<file path="config.mk">
export PLATFORM = ihp-sg13g2
export DESIGN_NAME = btnio
export DESIGN_NICKNAME = d
export VERILOG_FILES = /design/src/rtl/btnio.sv
export SDC_FILE = /design/constraint.sdc
export NUM_CORES = 1
export LEC_CHECK = 0
export BUFFER_PORTS_ARGS = -buffer_cell sg13g2_buf_4
export CORE_ASPECT_RATIO = 2
export CORE_MARGIN = 22
export CORE_UTILIZATION = 45
export CTS_CLUSTER_DIAMETER = 100
export DETAILED_ROUTE_END_ITERATION = 8
export GPL_TIMING_DRIVEN = 0
export SLEW_MARGIN = 10
export SYNTH_ARGS = -nofsm -noshare
export SYNTH_HDL_FRONTEND = slang
export SYNTH_SLANG_ARGS = --single-unit
</file>
<file path="constraint.sdc">
create_clock -name clk -period 1.65 [get_ports clk]
set_clock_uncertainty 0.15 [all_clocks]
set_input_delay 0.495 -clock clk [delete_from_list [all_inputs] [get_ports clk]]
set_output_delay 0.495 -clock clk [all_outputs]
set_load 0.02 [all_outputs]
</file>
<file path="src/rtl/btnio.sv">
// btnio: read-side CPU I/O port for raw push-buttons and switches.
// Each input passes through a two-flop synchroniser and a per-bit debounce
// counter. Rising edges of the debounced level are latched as events.
// The CPU reads either the debounced level or the latched events, which are
// cleared by reading them.
//
// Optional feature (macro BTN_IRQ_EN): when defined, irq is a registered
// "event pending" flag. When undefined, irq is tied low and no irq logic
// is built.
//
// Bus protocol: read is a single-cycle strobe qualified by id. There is no
// ready/backpressure. dout carries the selected data the cycle after the
// strobe and is zero in every other cycle, so it can be OR-muxed with other
// read ports.
module btnio #(
  parameter int          NBTN        = 8,
  parameter int          DB_TICKS    = 1000000,
  parameter logic [15:0] READ_BTNS   = 16'h002B,
  parameter logic [15:0] READ_EVENTS = 16'h002C
) (
  input  logic            clk,
  input  logic            reset,
  input  logic            read,
  input  logic [15:0]     id,
  input  logic [NBTN-1:0] btns,
  output logic [15:0]     dout,
  output logic            irq
);

  localparam int            CW       = (DB_TICKS > 1) ? $clog2(DB_TICKS) : 1;
  localparam logic [CW-1:0] CNT_LAST = CW'(DB_TICKS - 1);

  logic [NBTN-1:0] r_sync1;
  logic [NBTN-1:0] r_sync2;
  logic [NBTN-1:0] r_stable;
  logic [NBTN-1:0] r_event;
  logic [CW-1:0]   r_cnt [NBTN];
  logic [15:0]     r_dout;

  logic [NBTN-1:0] w_stable_next;
  logic [CW-1:0]   w_cnt_next [NBTN];
  logic [NBTN-1:0] w_rise;
  logic [NBTN-1:0] w_event_next;
  logic            w_btn_rd;
  logic            w_evt_rd;
  logic [15:0]     w_stable_ext;
  logic [15:0]     w_event_ext;
  logic [15:0]     w_rd_data;

  assign w_btn_rd = read && (id == READ_BTNS);
  assign w_evt_rd = read && (id == READ_EVENTS);

  // Debounce: count how long sync2 has disagreed with the debounced level.
  // The level only follows once the disagreement survives DB_TICKS cycles.
  always_comb begin
    w_stable_next = r_stable;
    for (int i = 0; i < NBTN; i++) begin
      w_cnt_next[i] = '0;
      if (r_sync2[i] != r_stable[i]) begin
        if (r_cnt[i] == CNT_LAST) begin
          w_stable_next[i] = r_sync2[i];
        end else begin
          w_cnt_next[i] = r_cnt[i] + CW'(1);
        end
      end
    end
  end

  // Event latch: a fresh rising edge wins over a clearing read in the same cycle.
  assign w_rise       = w_stable_next & ~r_stable;
  assign w_event_next = (w_evt_rd ? '0 : r_event) | w_rise;

  // Read mux: zero-extend the selected register, zero when nothing is addressed.
  always_comb begin
    w_stable_ext               = '0;
    w_stable_ext[NBTN-1:0]     = r_stable;
    w_event_ext                = '0;
    w_event_ext[NBTN-1:0]      = r_event;
    w_rd_data                  = '0;
    if (w_btn_rd) begin
      w_rd_data = w_stable_ext;
    end else if (w_evt_rd) begin
      w_rd_data = w_event_ext;
    end
  end

  // State update: synchroniser, debounce counters, level, events, read data.
  always_ff @(posedge clk) begin
    if (reset) begin
      r_sync1  <= '0;
      r_sync2  <= '0;
      r_stable <= '0;
      r_event  <= '0;
      r_dout   <= '0;
      for (int i = 0; i < NBTN; i++) begin
        r_cnt[i] <= '0;
      end
    end else begin
      r_sync1  <= btns;
      r_sync2  <= r_sync1;
      r_stable <= w_stable_next;
      r_event  <= w_event_next;
      r_dout   <= w_rd_data;
      for (int i = 0; i < NBTN; i++) begin
        r_cnt[i] <= w_cnt_next[i];
      end
    end
  end

  assign dout = r_dout;

`ifdef BTN_IRQ_EN
  logic r_irq;

  // Interrupt tracks whether any event is pending after this edge.
  always_ff @(posedge clk) begin
    if (reset) begin
      r_irq <= 1'b0;
    end else begin
      r_irq <= |w_event_next;
    end
  end

  assign irq = r_irq;
`else
  assign irq = 1'b0;
`endif

endmodule

</file>
==> results of run 1 <==
==> metrics by stage <==
step	total power [mW]	hold WS, ns
2_1_floorplan	6.768	0.09636
3_3_place_gp	6.824	0.09893
3_5_place_dp	6.834	0.09890
4_1_cts	11.20	0.09486
5_1_grt	11.44	0.08772
6_report	11.13	0.1074
==> area by class of cell <==
cell class | instances | area (µm²) | area share, %
plain buffers | 59 | 613.3 | 2.806
flip-flops and latches | 200 | 9818 | 44.92
tie cells | 209 | 1517 | 6.941
clock inverters | 8 | 43.55 | 0.1993
clock buffers | 49 | 1504 | 6.883
multi-input cells | 679 | 7044 | 32.23
repair buffers | 108 | 1217 | 5.571
inverters | 18 | 97.98 | 0.4483
==> repair_timing <==
action,in CTS,in global routing
endpoints found under the hold margin,0,0
setup endpoints to repair,128,88
pin swaps,15,18
gates resized for setup,32,34
setup buffers,37,17
==> cell usage after synthesis, drive strengths merged <==
library cell,count
mux2,1
a21oi,11
nand2b,16
buf,62
dfrbpq,200
nor2b,31
tielo,1
a22oi,15
nor4,26
inv,18
nor3,15
xor2,81
and3,13
nor2,196
and2,21
or4,2
tiehi,1
and4,11
or2,6
nand2,57
o21ai,3
or3,2
nand3b,3
xnor2,74
nand3,55
nand4,40
==> layout by cell type (no fill, tap or decap), types with 17 or more instances in the layout <==
master / Yosys / routed
tiehi: 1 / 200
nor2_1: 196 / 195
dfrbpq_1: 200 / 189
buf_1: 37 / 84
xor2_1: 81 / 81
xnor2_1: 74 / 74
nand2_1: 57 / 57
nand3_1: 55 / 55
buf_4: 7 / 54
buf_8: 6 / 45
nand4_1: 40 / 40
nor2b_1: 31 / 31
inv_1: 18 / 26
and2_1: 21 / 21
nor4_2: 7 / 17
buf_2: 12 / 17
==> power by group through the flow <==
stage	registers, mW	logic (mW)	clock network [mW]
finish	6.60	0.197	4.34
global route	6.59	0.224	4.62
CTS	6.59	0.183	4.42
detailed placement	6.65	0.179	0
global placement	6.65	0.170	0
floorplan	6.65	0.115	0
==> routing by layer <==
metal   share of wire [%]  vias to the layer above  GRT usage, %  wire [µm]
Metal5                  0                        -             0          0
Metal4                1.5                        0        0.2760        395
Metal3                 35                       47         8.245       9264
Metal2                 64                     2929         18.31      16940
Metal1                  -                     3862             -          -
==> final timing paths <==
check / endpoint / slack [ns] / cells past startpoint
hold / removal: r_sync2[1] / 0.11 / 1
hold reg to reg: r_sync2[1] / 0.11 / 1
setup reg to reg: r_cnt[1][10] / 0.01 / 15
setup / recovery: r_cnt[1][10] / 0.01 / 15
==> cell families (layout without fill, tap and decap cells) <==
logic type | after synthesis | after routing
AND/OR/NAND/NOR | 494 | 494
flip-flops | 200 | 200
XOR/XNOR | 155 | 155
buffers and inverters | 80 | 242
AO/OA/AOI/OAI | 29 | 29
other | 2 | 209
multiplexers | 1 | 1
==> flip-flops by register name (all words and copies together), names as in the netlist <==
| register | flops |
|---|---|
| r_cnt | 160 |
| r_sync1 | 8 |
| r_stable | 8 |
| r_sync2 | 8 |
| dout | 8 |
| r_event | 8 |
==> flow_metrics.env, run 1 <==
export IMPL_synth_comb_area_leader="simple AND/OR/NAND/NOR gates"
export IMPL_path_common_cell="buf_1"
export IMPL_fmax_ghz=0.6097
export IMPL_core_mm2=0.03828
export IMPL_comb_power_share_pct=1.8
export IMPL_p_sw_share_pct=14.10
export IMPL_powerDensity_mw_per_mm2=509.3
export IMPL_fillers=2039
export IMPL_cp_top_family="buffers and inverters"
export IMPL_htreeDepth=5
export IMPL_finalWirelength_um=26600
export IMPL_syn_area_mm2=0.01745
export IMPL_grt_pass1_vias=7098
export IMPL_synth_xor_area_share_pct=12.89
export IMPL_critical_path_max_fanout=6
export IMPL_nWellTaps=0
export IMPL_hp_class="reg2reg"
export IMPL_antenna_found_initial=0
export IMPL_track_usage_pct=6.402
export IMPL_ys_ff_latch=200
export IMPL_dr_total_vias=6838
export IMPL_initial_utilization_pct=45.59
export IMPL_drv_slew=0
export IMPL_utilization_pct=57.09
export IMPL_synthCells=961
export IMPL_pre_cts_slack_ns=-0.6242
export IMPL_violations="fanout limit"
export IMPL_grt_pass1_wl_um=43980
export IMPL_rr_startpoint="r_cnt[1][0]"
export IMPL_rsz0062_at_grt="yes"
export IMPL_cts_max_path_buffers=3
export IMPL_synth_compound_area_share_pct=1.692
export IMPL_placed_area_mm2=0.01961
export IMPL_clock_latency_ns=0.38
export IMPL_setup_viol=0
export IMPL_first_pass_iters=4
export IMPL_route_detailed_drc=0
export IMPL_cp_slowest_cell="dfrbpq_1"
export IMPL_p_leak_nw=1138
export IMPL_cts_root_buf="buf_8"
export IMPL_dp_cells=1225
export IMPL_worstMarginPinSlew_ns=0.3539
export IMPL_clock_sinks=200
export IMPL_synth_mux_area_share_pct=0.1040
export IMPL_nets=1351
export IMPL_wl_per_cell_um=20.00
export IMPL_grt_overflow_total=0
export IMPL_worst_path_buf_inv=10
export IMPL_routabilityCongestion=0.5259
export IMPL_syn_avg_cell_area_um2=18.16
export IMPL_die_h_um=322.5
export IMPL_cap_violations=0
export IMPL_die_w_um=183.2
export IMPL_drv_fanout=1
export IMPL_worst_setup_path_end_kind="register"
export IMPL_critPathKind="reg2reg"
export IMPL_io_buffers=34
export IMPL_grt_start_max_net_pins=17
export IMPL_p_sw_mw=1.570
export IMPL_ys_warn_count=1
export IMPL_rows=73
export IMPL_arrival_ns=1.75
export IMPL_dieArea_mm2=0.05910
export IMPL_dp_hpwl_um=19370
export IMPL_vias_per_cell=5.141
export IMPL_outcome="finished, violations left"
export IMPL_fin_ws_ns=0.009953
export IMPL_ioPinCount=44
export IMPL_n_antenna_cell=0
export IMPL_fin_cells=1330
export IMPL_antenna_left=0
export IMPL_finalHoldViolations=0
export IMPL_required_ns=1.76
export IMPL_synth_seq_area_share_pct=56.15
export IMPL_cp_slowest_stage_delay_ns=0.19
export IMPL_irDropWorstVdd_mv=5.577
export IMPL_worstPathCellList="buf_8 -> and4_1 -> nand4_1 -> buf_1 -> buf_1 -> buf_1 -> buf_1 -> buf_1 -> buf_1 -> buf_1 -> buf_1 -> buf_1 -> nor2_1 -> xnor2_1 -> nor2_1"
export IMPL_synth_top_area_cell="dfrbpq_1"
export IMPL_first_iter_violations=280
export IMPL_finalCritPeriodShare_pct=99.40
export IMPL_synthSimpleGateAreaFrac_pct=24.96
export IMPL_ctsHoldBuffers=0
export IMPL_intPower_mw=9.560
export IMPL_start_kind="register"
export IMPL_clk_pin_slew_worst_paths_ns=0.03
export IMPL_cts_inserted_buffers=49
export IMPL_final_area_mm2=0.02185
export IMPL_netlist_top_cells_area="dfrbpq_1 (56%), nor2_1 (8.2%), xor2_1 (6.7%)"
export IMPL_relSlewSlack_pct=85.89
export IMPL_worstHoldStart="r_sync1[1]"
export IMPL_drive_above_1_share_pct=12.48
export IMPL_cts_tree="done"
export IMPL_fin_tns_setup_ns=0
export IMPL_crit_start="r_cnt[1][0]"
export IMPL_netlist_area_leader_share_pct=56.15
export IMPL_p_clk_share_pct=39.0
export IMPL_area_growth_pct=25.23
export IMPL_synth_distinct_cells=32
export IMPL_power_frac_seq_pct=59.3
export IMPL_period_needed_ns=1.640
Note: power is estimated with default switching activity, not from simulation.
==> run 2, diff against run 1 <==
- CELL_PAD_IN_SITES_DETAIL_PLACEMENT: default -> 1
- CELL_PAD_IN_SITES_GLOBAL_PLACEMENT: default -> 1
- PLACE_DENSITY_LB_ADDON: default -> 0.1
==> run 2 against run 1 <==
  * The flow still finishes with violations (fanout limit)
  * Utilization is 0.18 points higher
  * Die area is the same
  * Hold slack is essentially flat
  * Combinational power up 5%
  * Via count shrank 0.37%
  * Global-route usage increased by 0.49 points
  * Total power up 0.36%
  * Register-to-register slack better by 0.02 ns
  * Routed wire length up 10%
  * Largest power group unchanged
==> flow_metrics.env, run 2 (synthesized netlist as in run 1, its figures left out) <==
export IMPL_cp_slowest_cell="dfrbpq_1"
export IMPL_p_sw_mw=1.603
export IMPL_area_growth_pct=25.63
export IMPL_rr_startpoint="r_cnt[0][0]"
export IMPL_dr_total_vias=6813
export IMPL_track_usage_pct=6.896
export IMPL_dieArea_mm2=0.05910
export IMPL_finalCritPeriodShare_pct=98.35
export IMPL_worstMarginPinSlew_ns=0.3941
export IMPL_wl_metal3_um=9090
export IMPL_finalWirelength_um=29350
export IMPL_dp_hpwl_um=21560
export IMPL_critical_path_max_fanout=6
export IMPL_first_iter_violations=274
export IMPL_nWellTaps=0
export IMPL_register_area_mm2=0.009820
export IMPL_die_h_um=322.5
export IMPL_io_buffers=34
export IMPL_intPower_mw=9.567
export IMPL_drv_slew=0
export IMPL_required_ns=1.75
export IMPL_multi_input_area_mm2=0.007051
export IMPL_pre_cts_slack_ns=-0.5906
export IMPL_finalHoldViolations=0
export IMPL_critPathKind="reg2reg"
export IMPL_power_total_mw=11.17
export IMPL_p_leak_nw=1015
export IMPL_cts_max_path_buffers=3
export IMPL_comb_power_share_pct=1.8
export IMPL_utilization_pct=57.27
export IMPL_cts_root_buf="buf_8"
export IMPL_clock_latency_ns=0.38
export IMPL_power_frac_seq_pct=59.1
export IMPL_final_cell_mix="tiehi (200), nor2_1 (195), dfrbpq_1 (188), xor2_1 (81), buf_1 (80)"
export IMPL_worstPathCellList="buf_8 -> nand4_1 -> or2_2 -> nor4_2 -> buf_1 -> buf_1 -> buf_1 -> buf_1 -> buf_2 -> nand2b_1 -> a21oi_2"
export IMPL_fin_ws_ns=0.02724
export IMPL_antenna_left=0
export IMPL_fillers=2472
export IMPL_reg2reg_slack_ns=0.03
export IMPL_path_common_cell="buf_1"
export IMPL_hold_ws_ns=0.1070
export IMPL_worst_setup_path_end_kind="register"
export IMPL_route_detailed_drc=0
export IMPL_grt_pass1_wl_um=46640
export IMPL_violations="fanout limit"
export IMPL_antenna_found_initial=1
export IMPL_highest_layer="Metal4"
export IMPL_placed_area_mm2=0.01961
export IMPL_rr_worst_depth=11
export IMPL_rsz0062_at_grt="yes"
export IMPL_ioPinCount=44
export IMPL_rows=73
export IMPL_htreeDepth=5
export IMPL_fmax_ghz=0.6162
export IMPL_worstHoldEndpoint="r_sync2[4]"
export IMPL_grt_start_max_net_pins=17
export IMPL_arrival_ns=1.72
export IMPL_clock_sinks=200
export IMPL_cts_inserted_buffers=49
export IMPL_nets=1348
export IMPL_metal4WireLength_um=498
export IMPL_fin_cells=1327
export IMPL_drt_metal2_wl_um=19760
export IMPL_p_clk_share_pct=39.1
export IMPL_largest_register_ffs=160
export IMPL_worst_path_buf_inv=6
export IMPL_start_kind="register"
export IMPL_final_area_mm2=0.02192
export IMPL_initial_utilization_pct=45.59
export IMPL_irDropWorstVdd_mv=12.93
export IMPL_clk_pin_slew_worst_paths_ns=0.03
export IMPL_drv_fanout=1
export IMPL_cts_tree="done"
export IMPL_drive_above_1_share_pct=12.81
export IMPL_grt_pass1_vias=7236
export IMPL_n_antenna_cell=0
export IMPL_p_sw_share_pct=14.35
export IMPL_fin_tns_setup_ns=0
export IMPL_final_common_cell="tiehi"
export IMPL_ctsHoldBuffers=0
export IMPL_vias_per_cell=5.134
export IMPL_setup_viol=0
export IMPL_top_register="r_cnt"
export IMPL_core_mm2=0.03828
export IMPL_cap_violations=0
export IMPL_first_pass_iters=4
export IMPL_wl_per_cell_um=22.12
export IMPL_routabilityCongestion=0.5182
export IMPL_r2r_end="r_stable[0]"
export IMPL_powerDensity_mw_per_mm2=509.5
export IMPL_dp_cells=1225
export IMPL_cp_top_family="simple AND/OR/NAND/NOR gates"
export IMPL_period_needed_ns=1.623
export IMPL_outcome="finished, violations left"
export IMPL_hp_class="reg2reg"
export IMPL_grt_overflow_total=0
export IMPL_worstHoldStart="r_sync1[4]"
export IMPL_die_w_um=183.2
export IMPL_cp_slowest_stage_delay_ns=0.19
export IMPL_relSlewSlack_pct=84.28
export IMPL_whs_path_depth=1
==> run 2: changes by cell type in the layout (fill, tap and decap cells not counted) <==
| cell | change |
|---|---|
| buf_1 | -4 |
| a21oi_2 | +1 |
| and4_2 | +1 |
| and4_1 | -1 |
| dfrbpq_2 | +1 |
| buf_8 | -2 |
| buf_16 | +3 |
| a21oi_1 | -1 |
| dfrbpq_1 | -1 |
==> run 2: metal layers <==
layer   GRT usage (%)  up-vias
Metal5              0        -
Metal4              0        0
Metal3          7.905       55
Metal2          21.30     2905
Metal1              -     3853
==> run 2: timing repair <==
item	in CTS	in global routing
setup buffers	28	28
resized for setup	42	34
pin swaps	16	25
endpoints found under the setup margin	145	74
==> run 2: cell type report <==
type | instances | area share (%)
clock buffer | 49 | 6.861
sequential | 200 | 44.79
multi-input combinational | 679 | 32.16
buffer | 57 | 2.905
tie | 209 | 6.919
inverter | 18 | 0.4469
clock inverter | 8 | 0.1986
timing repair buffer | 107 | 5.719
==> run 2: power by group through the flow <==
stage,Combinational (mW),Sequential (mW),Clock (mW)
2_1_floorplan,0.115,6.65,0
3_3_place_gp,0.170,6.65,0
3_5_place_dp,0.181,6.65,0
4_1_cts,0.187,6.59,4.45
5_1_grt,0.232,6.59,4.65
6_report,0.206,6.60,4.37
==> run 2: how the worst max path moves through the flow <==
stage	depth (start not counted)	end	slack [ns]	start
5_1_grt	11	r_stable[0]	-0.12	r_cnt[0][0]
3_5_place_dp	10	r_cnt[1][9]	-0.59	r_cnt[1][0]
2_1_floorplan	6	r_event[1]	0.06	id[15]
3_3_place_gp	6	dout[4]	-0.53	id[9]
4_1_cts	11	r_cnt[1][9]	0.001	r_cnt[1][0]
6_report	11	r_stable[0]	0.03	r_cnt[0][0]
